`src/rtl/pc_control_if.sv`:
```
// Fetch-path bundle between the CPU datapath (master) and the next-PC unit (slave).
// The master drives the decoded branch fields, flags and PC; the slave returns the next PC.
interface pc_control_if;
  logic [2:0]  C;
  logic [8:0]  I;
  logic [2:0]  F;
  logic        Branch;
  logic        BranchReg;
  logic [15:0] PC_in;
  logic [15:0] rs_in;
  logic [15:0] PC_out;

  modport master (
    output C, I, F, Branch, BranchReg, PC_in, rs_in,
    input  PC_out
  );

  modport slave (
    input  C, I, F, Branch, BranchReg, PC_in, rs_in,
    output PC_out
  );
endinterface

```
`src/rtl/pc_control.sv`:
```
// Next-PC selection (PC+2, PC-relative branch, register branch) and the PC register
// for the 16-bit single-cycle CPU fetch path.
module pc_control (
  input  logic          clk,
  input  logic          rst,
  pc_control_if.slave   bus
);

  logic        flag_z, flag_v, flag_n;
  logic        cond;
  logic [15:0] pc_plus2;
  logic [15:0] offset;
  logic [15:0] br_target;
  logic [15:0] pc_d, pc_q;

  assign flag_z = bus.F[2];
  assign flag_v = bus.F[1];
  assign flag_n = bus.F[0];

  assign pc_plus2  = bus.PC_in + 16'd2;
  assign offset    = {{6{bus.I[8]}}, bus.I, 1'b0};
  assign br_target = pc_plus2 + offset;

  // NOTE: every signal gets a value before the case/if, so no path can infer a latch.
  always_comb begin
    cond = 1'b0;
    unique case (bus.C)
      3'b000:  cond = ~flag_z;
      3'b001:  cond = flag_z;
      3'b010:  cond = ~flag_z & ~flag_n;
      3'b011:  cond = flag_n;
      3'b100:  cond = flag_z | ~flag_n;
      3'b101:  cond = flag_n | flag_z;
      3'b110:  cond = flag_v;
      default: cond = 1'b1;
    endcase
  end

  // The outer guard keeps unknown C/F/I/rs_in out of the PC when no branch is decoded.
  always_comb begin
    pc_d = pc_plus2;
    if (bus.Branch | bus.BranchReg) begin
      if (cond && bus.BranchReg)   pc_d = bus.rs_in;
      else if (cond && bus.Branch) pc_d = br_target;
    end
  end

  // NOTE: state is updated with non-blocking assignments so every flop samples pre-edge values.
  always_ff @(posedge clk or posedge rst) begin
    if (rst) pc_q <= 16'h0000;
    else     pc_q <= pc_d;
  end

  assign bus.PC_out = pc_q;

endmodule

```
`src/flat_wrapper.sv`:
```
// flat-port wrapper written by rule: the top's interface ports become plain ports
module pc_control_flat 
  (clk, rst, bus_C, bus_I, bus_F, bus_Branch, bus_BranchReg, bus_PC_in, bus_rs_in, bus_PC_out);
  pc_control_if bus_i ();
  input  logic clk;
  input  logic rst;
  input wire logic [$bits(bus_i.C)-1:0] bus_C;
  input wire logic [$bits(bus_i.I)-1:0] bus_I;
  input wire logic [$bits(bus_i.F)-1:0] bus_F;
  input wire logic [$bits(bus_i.Branch)-1:0] bus_Branch;
  input wire logic [$bits(bus_i.BranchReg)-1:0] bus_BranchReg;
  input wire logic [$bits(bus_i.PC_in)-1:0] bus_PC_in;
  input wire logic [$bits(bus_i.rs_in)-1:0] bus_rs_in;
  output wire logic [$bits(bus_i.PC_out)-1:0] bus_PC_out;
  assign bus_i.C = bus_C;
  assign bus_i.I = bus_I;
  assign bus_i.F = bus_F;
  assign bus_i.Branch = bus_Branch;
  assign bus_i.BranchReg = bus_BranchReg;
  assign bus_i.PC_in = bus_PC_in;
  assign bus_i.rs_in = bus_rs_in;
  assign bus_PC_out = bus_i.PC_out;
  pc_control u_core (.clk(clk), .rst(rst), .bus(bus_i));
endmodule
```
`config.mk`:
```
export PLATFORM = ihp-sg13g2
export DESIGN_NAME = pc_control_flat
export DESIGN_NICKNAME = d
export VERILOG_FILES = /design/src/rtl/pc_control_if.sv /design/src/rtl/pc_control.sv /design/src/flat_wrapper.sv
export SDC_FILE = /design/constraint.sdc
export NUM_CORES = 1
export LEC_CHECK = 0
export BUFFER_PORTS_ARGS = -buffer_cell sg13g2_buf_4
export CAP_MARGIN = 20
export CORE_ASPECT_RATIO = 0.8
export CORE_MARGIN = 24
export CORE_UTILIZATION = 52
export CTS_BUF_LIST = sg13g2_buf_16
export CTS_CLUSTER_DIAMETER = 150
export DETAILED_ROUTE_END_ITERATION = 12
export PLACE_DENSITY = 0.88
export SLEW_MARGIN = 20
export SYNTH_ARGS = -nofsm -noshare
export SYNTH_HDL_FRONTEND = slang
export SYNTH_SLANG_ARGS = --single-unit
```
`constraint.sdc`:
```
create_clock -name clk -period 2.39 [get_ports clk]
set_clock_uncertainty 0.1 [all_clocks]
set_input_delay 0.478 -clock clk [delete_from_list [all_inputs] [get_ports clk]]
set_output_delay 0.478 -clock clk [all_outputs]
set_load 0.005 [all_outputs]
```
Word level (Yosys, flattened, before mapping)

Cells that the tools add are included.

Register bits: 16

Add/subtract/negate cells: 2
Equality and inequality tests: 6
Muxes and demuxes: 4
Bitwise gates (word level): 6
Reduce and logical (&&, ||, !) cells: 3

Operators with widths:

| cell                  | number |
|---|---|
| $mux 16               | 3 |
| $add 16x16->16        | 1 |
| $add 16x2->16 const B | 1 |
| $eq 3x3->1 const B    | 3 |
| $pmux 1 s7            | 1 |
| $eq 3x2->1 const B    | 2 |
| $eq 3x1->1 const B    | 1 |
| $logic_not 3->1       | 1 |
| $or 1x1->1            | 3 |
| $logic_and 1x1->1     | 2 |
| $not 1->1             | 2 |
| $and 1x1->1           | 1 |

Depth between registers and ports, before layout

Gate-level depths: netlist of the first run.

Depth after elaboration: 7
Gate-level depth with buffers: 12

Worst setup path before layout of the first run

OpenSTA, ideal clock, no wires.

Path type: input-to-reg
Start point: input bus_PC_in[1]
End point: register u_core.pc_q[11] (netlist: u_core.bus.PC_out[11])
Setup time: 0.122 ns
Arrival: 1.863 ns
Required time: 2.168 ns
Slack: 0.306 ns
Cell stages on the path: 12
Path buffers: 2
Cell sequence: buf_16 -> and3_2 -> nor4_2 -> a21o_1 -> nand4_1 -> a21oi_1 -> a22oi_1 -> buf_4 -> o21ai_1 -> o21ai_1 -> xnor2_1 -> mux2_1

Longest elaborated chain between the ends: 5

RTL lines:

| element                   | RTL line           | source |
|---|---|---|
| start, declared           | flat_wrapper.sv:12 | `input wire logic [$bits(bus_i.PC_in)-1:0] bus_PC_in;` |
| $add 16x2->16 *           | pc_control.sv:20   | `assign pc_plus2 = bus.PC_in + 16'd2;` |
| $add 16x16->16            | pc_control.sv:22   | `assign br_target = pc_plus2 + offset;` |
| $mux 16                   | pc_control.sv:44   | `else if (cond && bus.Branch) pc_d = br_target;` |
| $mux 16                   | pc_control.sv:43   | `if (cond && bus.BranchReg) pc_d = bus.rs_in;` |
| $mux 16 *                 | pc_control.sv:42   | `if (bus.Branch \| bus.BranchReg) begin` |
| named net u_core.pc_d[11] | pc_control.sv:14   | `logic [15:0] pc_d, pc_q;` |
| end signal, assigned      | pc_control.sv:51   | `else pc_q <= pc_d;` |
| end, declared             | pc_control.sv:14   |  |

The timed path passes the listed nets; every way through them passes the cells marked *.

Worst setup path after layout of the first run

Start point: input bus_PC_in[3]
End point: register u_core.pc_q[14] (netlist: u_core.bus.PC_out[14])

The elaborated chain is that of the path after synthesis.

==> metrics.csv, run 1 <==
stage,metric,value,unit
finish,post-route insts no fill,295,
detailed_routing,Detail Route Antenna Nets,0,
timing,maximum clock frequency,447,MHz
power,Static Leak,119,nW
worst_setup_path,endpoint class of the critical path,register,
timing,unrepaired setup endpoints after global routing,false,
detailed_routing,drt via density,6.16,
worst_setup_path,"Arr. time, crit path",2.15,ns
finish,end-of-flow core utilization,76.4,%
outcome,outcome,finished clean,
worst_setup_path,Crit-path slowest cell,nor4_2,
clocking,number of setup buffers added after CTS,0,
clocking,hold-fix buffers at CTS,0,
timing,Final min period,2.24,ns
global_route,first-pass GRT wire length,12.3,mm
clocking,CTS Root Cell,buf_16,
finish,# nets final,348,
clocking,CTS HTree Levels,2,
detailed_routing,DR WL/cell,27.3,um
logic_synthesis,Mapped Area,0.00295,mm2
detailed_routing,Detailed Route WL,8.04,mm
placed_design,placed insts,290,
logic_synthesis,XOR/XNOR share of the synthesized area,15.3,%
clocking,quantity of gates resized following cts,0,
timing,final cycle utilization of the critical path,93.6,%
finish,Area Growth Syn to Fin,39.8,%
clocking,CTS sink count,16,
floorplanning,well tap count,0,
clocking,CTS tree,done,
finish,share of layout cells above drive strength 1,26.4,%
logic_synthesis,Syn Inst Count,219,
logic_synthesis,Yosys top cell area share,26.6,%
worst_setup_path,Critical Path Most Common Cell,a21oi_1,
detailed_routing,WL Metal4,405,um
worst_setup_path,CP max stage delay,0.23,ns
timing,pins over their fanout limit,0,
min_path,HP Class,primary input to register,
finish,# diodes,0,
worst_setup_path,WS Path Type,primary input to register,
logic_synthesis,Synth Flop Type,dfrbpq_1,
timing,endpoints failing hold,0,
floorplanning,Starting Density,54.7,%
timing,Worst-Margin Slew,0.268,ns
worst_setup_path,maximum fanout along the worst path,8,
detailed_routing,Metal3 wire len,3.62,mm
logic_synthesis,largest family of logic cells by synthesized area,simple AND/OR/NAND/NOR gates,
floorplanning,Ports,67,
logic_synthesis,register bit total from synthesis,16,
detailed_routing,WL Metal2,4.02,mm
logic_synthesis,Synth cell types,32,
timing,hold slack,0.434,ns
global_route,vias in the first global route,1905,
placed_design,RD Place Congestion,0.558,
floorplanning,die width,132,um
logic_synthesis,mux cell area share after synthesis,7.50,%
finish,fin area,0.00412,mm2
power,power per cell area,256,mW/mm2
logic_synthesis,Compound-Gate Fraction of Synth Area,16.0,%
detailed_routing,uppermost layer routed,Metal4,
timing,Final Setup Violations,0,
job,MaxCap Viol Count,0,
clocking,"Reg clk slew, reported paths",0.02,ns
timing,Slew HR,89.3,%
floorplanning,Core ar.,0.00540,mm2
finish,max FFs per register,16,
detailed_routing,DR vias,1816,
global_route,initial antenna violation count,0,
placed_design,port bufs,66,
global_route,grt ovf,0,
worst_setup_path,"Req. time, crit path",2.30,ns
logic_synthesis,Ys Warns,1,
power,peak supply drop,1.17,mV
worst_setup_path,crit-path cells,"buf_4, and3_2, nor4_2, a21o_1, nand4_1, a21oi_1, a22oi_1, buf_1, and3_1, nor4_1, a21oi_1, mux2_1",
floorplanning,standard-cell rows,17,
global_route,largest net degree at the start of global routing,9,
global_route,global-route usage over all layers,7.04,%
logic_synthesis,Synth area leaders,"dfrbpq_1 27%, xnor2_1 9.8%, a21oi_1 6.8%",
floorplanning,die area,0.0153,mm2
logic_synthesis,top post-synthesis cells by count,"22 x a21oi_1, 22 x nor2_1, 20 x nand2_1, 20 x xnor2_1, 16 x dfrbpq_1",
placed_design,Final HPWL DP,6.40,mm
detailed_routing,drt drc,0,
clocking,maximum buffer depth of the clock tree,2,
detailed_routing,Pre-antenna DRT Iters,4,
logic_synthesis,post-synthesis simple-gate area fraction,29.9,%
logic_synthesis,register area share after synthesis,26.6,%
placed_design,placed cell area,0.00390,mm2
logic_synthesis,Post-Syn Nets,270,
clocking,TritonCTS Buffers,5,
timing,"Slew Viols, Final",0,
floorplanning,Die Y,115,um
timing,Final TNS setup,0,ns
worst_setup_path,Critical Path Source Type,primary input,
logic_synthesis,leading area contributor after synthesis,dfrbpq_1,
detailed_routing,Initial DRC Count,122,
logic_synthesis,Avg Inst Size Synth,13.5,um2
[final cells by class]
| type | count | area, um2 |
|---|---|---|
| clock buffer | 5 | 227 |
| fill | 222 | 1270 |
| inverter | 9 | 49.0 |
| multi-input combinational | 188 | 2030 |
| sequential | 16 | 784 |
| timing repair buffer | 77 | 1040 |
[through the flow]
| step | setup slack [ns] | total power (W) |
|---|---|---|
| floorplan | 0.306 | 0.000528 |
| global placement | 0.133 | 0.000648 |
| detailed placement | 0.0553 | 0.000653 |
| CTS | 0.189 | 0.00106 |
| global route | 0.0125 | 0.00109 |
| finish | 0.153 | 0.00106 |
[cell usage in the layout, fill, tap and decap left out, types with 3 or more instances in the layout]
cell,count
mux2_1,10
buf_16,5
and2_1,9
nor4_2,3
inv_1,9
nand2b_1,4
buf_4,66
xnor2_1,20
a22oi_1,4
nor4_1,4
nor2b_1,3
a21oi_1,22
nand3_1,11
buf_1,11
nand2_1,20
dfrbpq_1,16
o21ai_1,14
nor3_1,9
a21o_1,7
xor2_1,11
nor2_1,22
[layer usage]
metal,GRT usage [%],vias to the layer above
Metal1,-,925
Metal2,17.4,831
Metal3,11.2,60
Metal4,0.147,0
Metal5,0,-
[worst max-delay path, delay by kind of cell]
kind	cells	cell delay [ns]
AO/OA/AOI/OAI	4	0.49
buffers and inverters	2	0.23
multiplexers	1	0.12
AND/OR/NAND/NOR	5	0.83
[cell families after synthesis]
group | Yosys count
compound gates | 48
xor+xnor | 31
buf+inv | 15
flops | 16
mux | 12
simple gates | 97
[where the power goes]
group / internal, W / total, W / switching, W
Sequential: 0.000399 / 0.000406 / 0.00000685
Clock: 0.000304 / 0.000398 / 0.0000948
Combinational: 0.000138 / 0.000252 / 0.000114
[path summary, 6_finish.rpt]
| path | depth (start not counted) | slack, ns | from | to |
|---|---|---|---|---|
| max | 12 | 0.15 | bus_PC_in[3] | u_core.bus.PC_out[14] |
| min | 3 | 0.43 | bus_rs_in[2] | u_core.bus.PC_out[2] |
| max in group asynchronous | 3 | 1.45 | rst | u_core.bus.PC_out[7] |
| min in group asynchronous | 3 | 0.70 | rst | u_core.bus.PC_out[2] |
Power figures use the tool's default switching activity.
==> inputs of run 2 (changes only) <==
CELL_PAD_IN_SITES_DETAIL_PLACEMENT = 2   (was default)
CELL_PAD_IN_SITES_GLOBAL_PLACEMENT = 2   (was default)
CORE_UTILIZATION = 31   (was 52)
PLACE_DENSITY = 0.89   (was 0.88)
==> run 2 against run 1 <==
  * Cell count grew 2.7%
  * Core utilization shrank 30 points
  * Largest power group unchanged
  * Flip-flop and latch count is the same
  * Routed wire length grew 14%
  * Clock-buffer cell count is the same
  * First-iteration DRC count shrank 16%
  * Die area grew 39%
  * Power grew 0.69%
  * Critical path depth is the same
  * Clock power shrank 1%
  * Via count shrank 0.17%
==> metrics.csv, run 2 (synthesized netlist as in run 1, its figures left out) <==
stage,metric,value,unit
detailed_routing,uppermost layer routed,Metal4,
timing,Slew HR,88.6,%
power,Static Leak,325,nW
floorplanning,Die Y,135,um
timing,hold slack,0.431,ns
floorplanning,die area,0.0212,mm2
clocking,"Reg clk slew, reported paths",0.02,ns
global_route,first-pass GRT wire length,13.6,mm
timing,final cycle utilization of the critical path,94.6,%
clocking,CTS HTree Levels,2,
floorplanning,die width,157,um
detailed_routing,Detail Route Antenna Nets,0,
placed_design,RD Place Congestion,0.502,
clocking,CTS Root Cell,buf_16,
worst_setup_path,crit-path cells,"buf_4, and3_2, nor4_2, a21o_1, nand4_1, buf_1, a21o_1, nor4_2, o21ai_1, a21oi_1, xnor2_1, mux2_1",
worst_setup_path,Critical Path Source Type,primary input,
finish,# nets final,356,
placed_design,placed cell area,0.00393,mm2
finish,"leading cell type in the layout, fill and taps excluded",buf_4,
global_route,initial antenna violation count,0,
clocking,maximum buffer depth of the clock tree,2,
worst_setup_path,"Arr. time, crit path",2.17,ns
floorplanning,Starting Density,32.6,%
detailed_routing,DR vias,1813,
timing,Worst-Margin Slew,0.285,ns
placed_design,port bufs,66,
timing,pins over their fanout limit,0,
placed_design,Placement Setup Slack,-0.00382,ns
detailed_routing,Initial DRC Count,102,
detailed_routing,drt drc,0,
detailed_routing,Pre-antenna DRT Iters,4,
finish,max FFs per register,16,
timing,maximum clock frequency,442,MHz
min_path,HP Class,primary input to register,
clocking,CTS tree,done,
timing,final worst slack,0.129,ns
job,MaxCap Viol Count,0,
detailed_routing,WL Metal4,27,um
finish,FILL cells,627,
worst_setup_path,WS Path Type,primary input to register,
outcome,outcome,finished clean,
floorplanning,Core ar.,0.00906,mm2
finish,Area Growth Syn to Fin,42.6,%
worst_setup_path,maximum fanout along the worst path,7,
global_route,grt ovf,0,
finish,end-of-flow core utilization,46.4,%
clocking,CTS sink count,16,
finish,"commonest cells after routing, fill and taps aside","69 x buf_4, 22 x nor2_1, 22 x a21oi_1",
finish,fin area,0.00421,mm2
detailed_routing,Detailed Route WL,9.16,mm
detailed_routing,DR WL/cell,30.2,um
worst_setup_path,"Req. time, crit path",2.30,ns
global_route,global-route usage over all layers,5.70,%
timing,Final Setup Violations,0,
worst_setup_path,endpoint class of the critical path,register,
worst_setup_path,Crit-path slowest cell,nor4_2,
detailed_routing,WL Metal2,4.94,mm
global_route,largest net degree at the start of global routing,9,
floorplanning,standard-cell rows,22,
placed_design,Final HPWL DP,7.80,mm
power,peak supply drop,18.5,mV
power,power per cell area,253,mW/mm2
finish,share of layout cells above drive strength 1,27.4,%
timing,endpoints failing hold,0,
detailed_routing,Metal3 wire len,4.19,mm
floorplanning,well tap count,0,
finish,# diodes,0,
worst_setup_path,CP max stage delay,0.23,ns
power,total power,0.00106,W
floorplanning,Ports,67,
clocking,TritonCTS Buffers,5,
timing,"Slew Viols, Final",0,
timing,Final min period,2.26,ns
detailed_routing,drt via density,5.98,
global_route,vias in the first global route,2011,
-- run 2: cell count changes in the layout (fill, tap and decap cells not counted), sizes merged --
cell,change
buf,+8
-- run 2: cell type report --
class / count / area (um2) / share of cell area, %
multi-input cells: 188 / 2030 / 48.2
clock buffers: 5 / 227 / 5.39
flip-flops and latches: 16 / 784 / 18.6
repair buffers: 85 / 1120 / 26.6
inverters: 9 / 49.0 / 1.16
-- run 2: routing by layer --
metal | vias up | track usage, %
Metal1 | 940 | -
Metal2 | 863 | 14.0
Metal3 | 10 | 9.31
Metal4 | 0 | 0
Metal5 | - | 0
-- run 2: where the power goes --
| group | total [W] | switching (W) | internal (W) |
|---|---|---|---|
| Sequential | 0.000406 | 0.00000709 | 0.000399 |
| Combinational | 0.000263 | 0.000119 | 0.000143 |
| Clock | 0.000394 | 0.0000906 | 0.000304 |
-- run 2: critical path, delay by kind of cell --
kind	cells	cell delay, ns
mux	1	0.11
xor+xnor	1	0.11
buf+inv	2	0.20
simple gates	4	0.75
compound gates	4	0.53
-- run 2: path summary, 6_finish.rpt --
path / startpoint / endpoint / slack (ns) / depth (start not counted)
setup / recovery: bus_PC_in[3] / u_core.bus.PC_out[13] / 0.13 / 12
hold / removal: bus_rs_in[1] / u_core.bus.PC_out[1] / 0.43 / 3
max in group asynchronous: rst / u_core.bus.PC_out[3] / 1.43 / 3
min in group asynchronous: rst / u_core.bus.PC_out[11] / 0.47 / 2
-- run 2: timing repair --
item / in CTS / in global routing
resized for setup: 0 / 2
endpoints found under the setup margin: 0 / 6
setup buffers: 0 / 5
hold buffers: 0 / 0
endpoints found under the hold margin: 0 / 0
-- run 2: metrics by stage --
| step | setup TNS [ns] | std cells |
|---|---|---|
| 5_1_grt | -0.0140 | 303 |
| 6_report | 0 | 303 |
| 4_1_cts | 0 | 298 |
| 3_5_place_dp | -0.00592 | 293 |
| 3_3_place_gp | 0 | 293 |
| 2_1_floorplan | 0 | 219 |
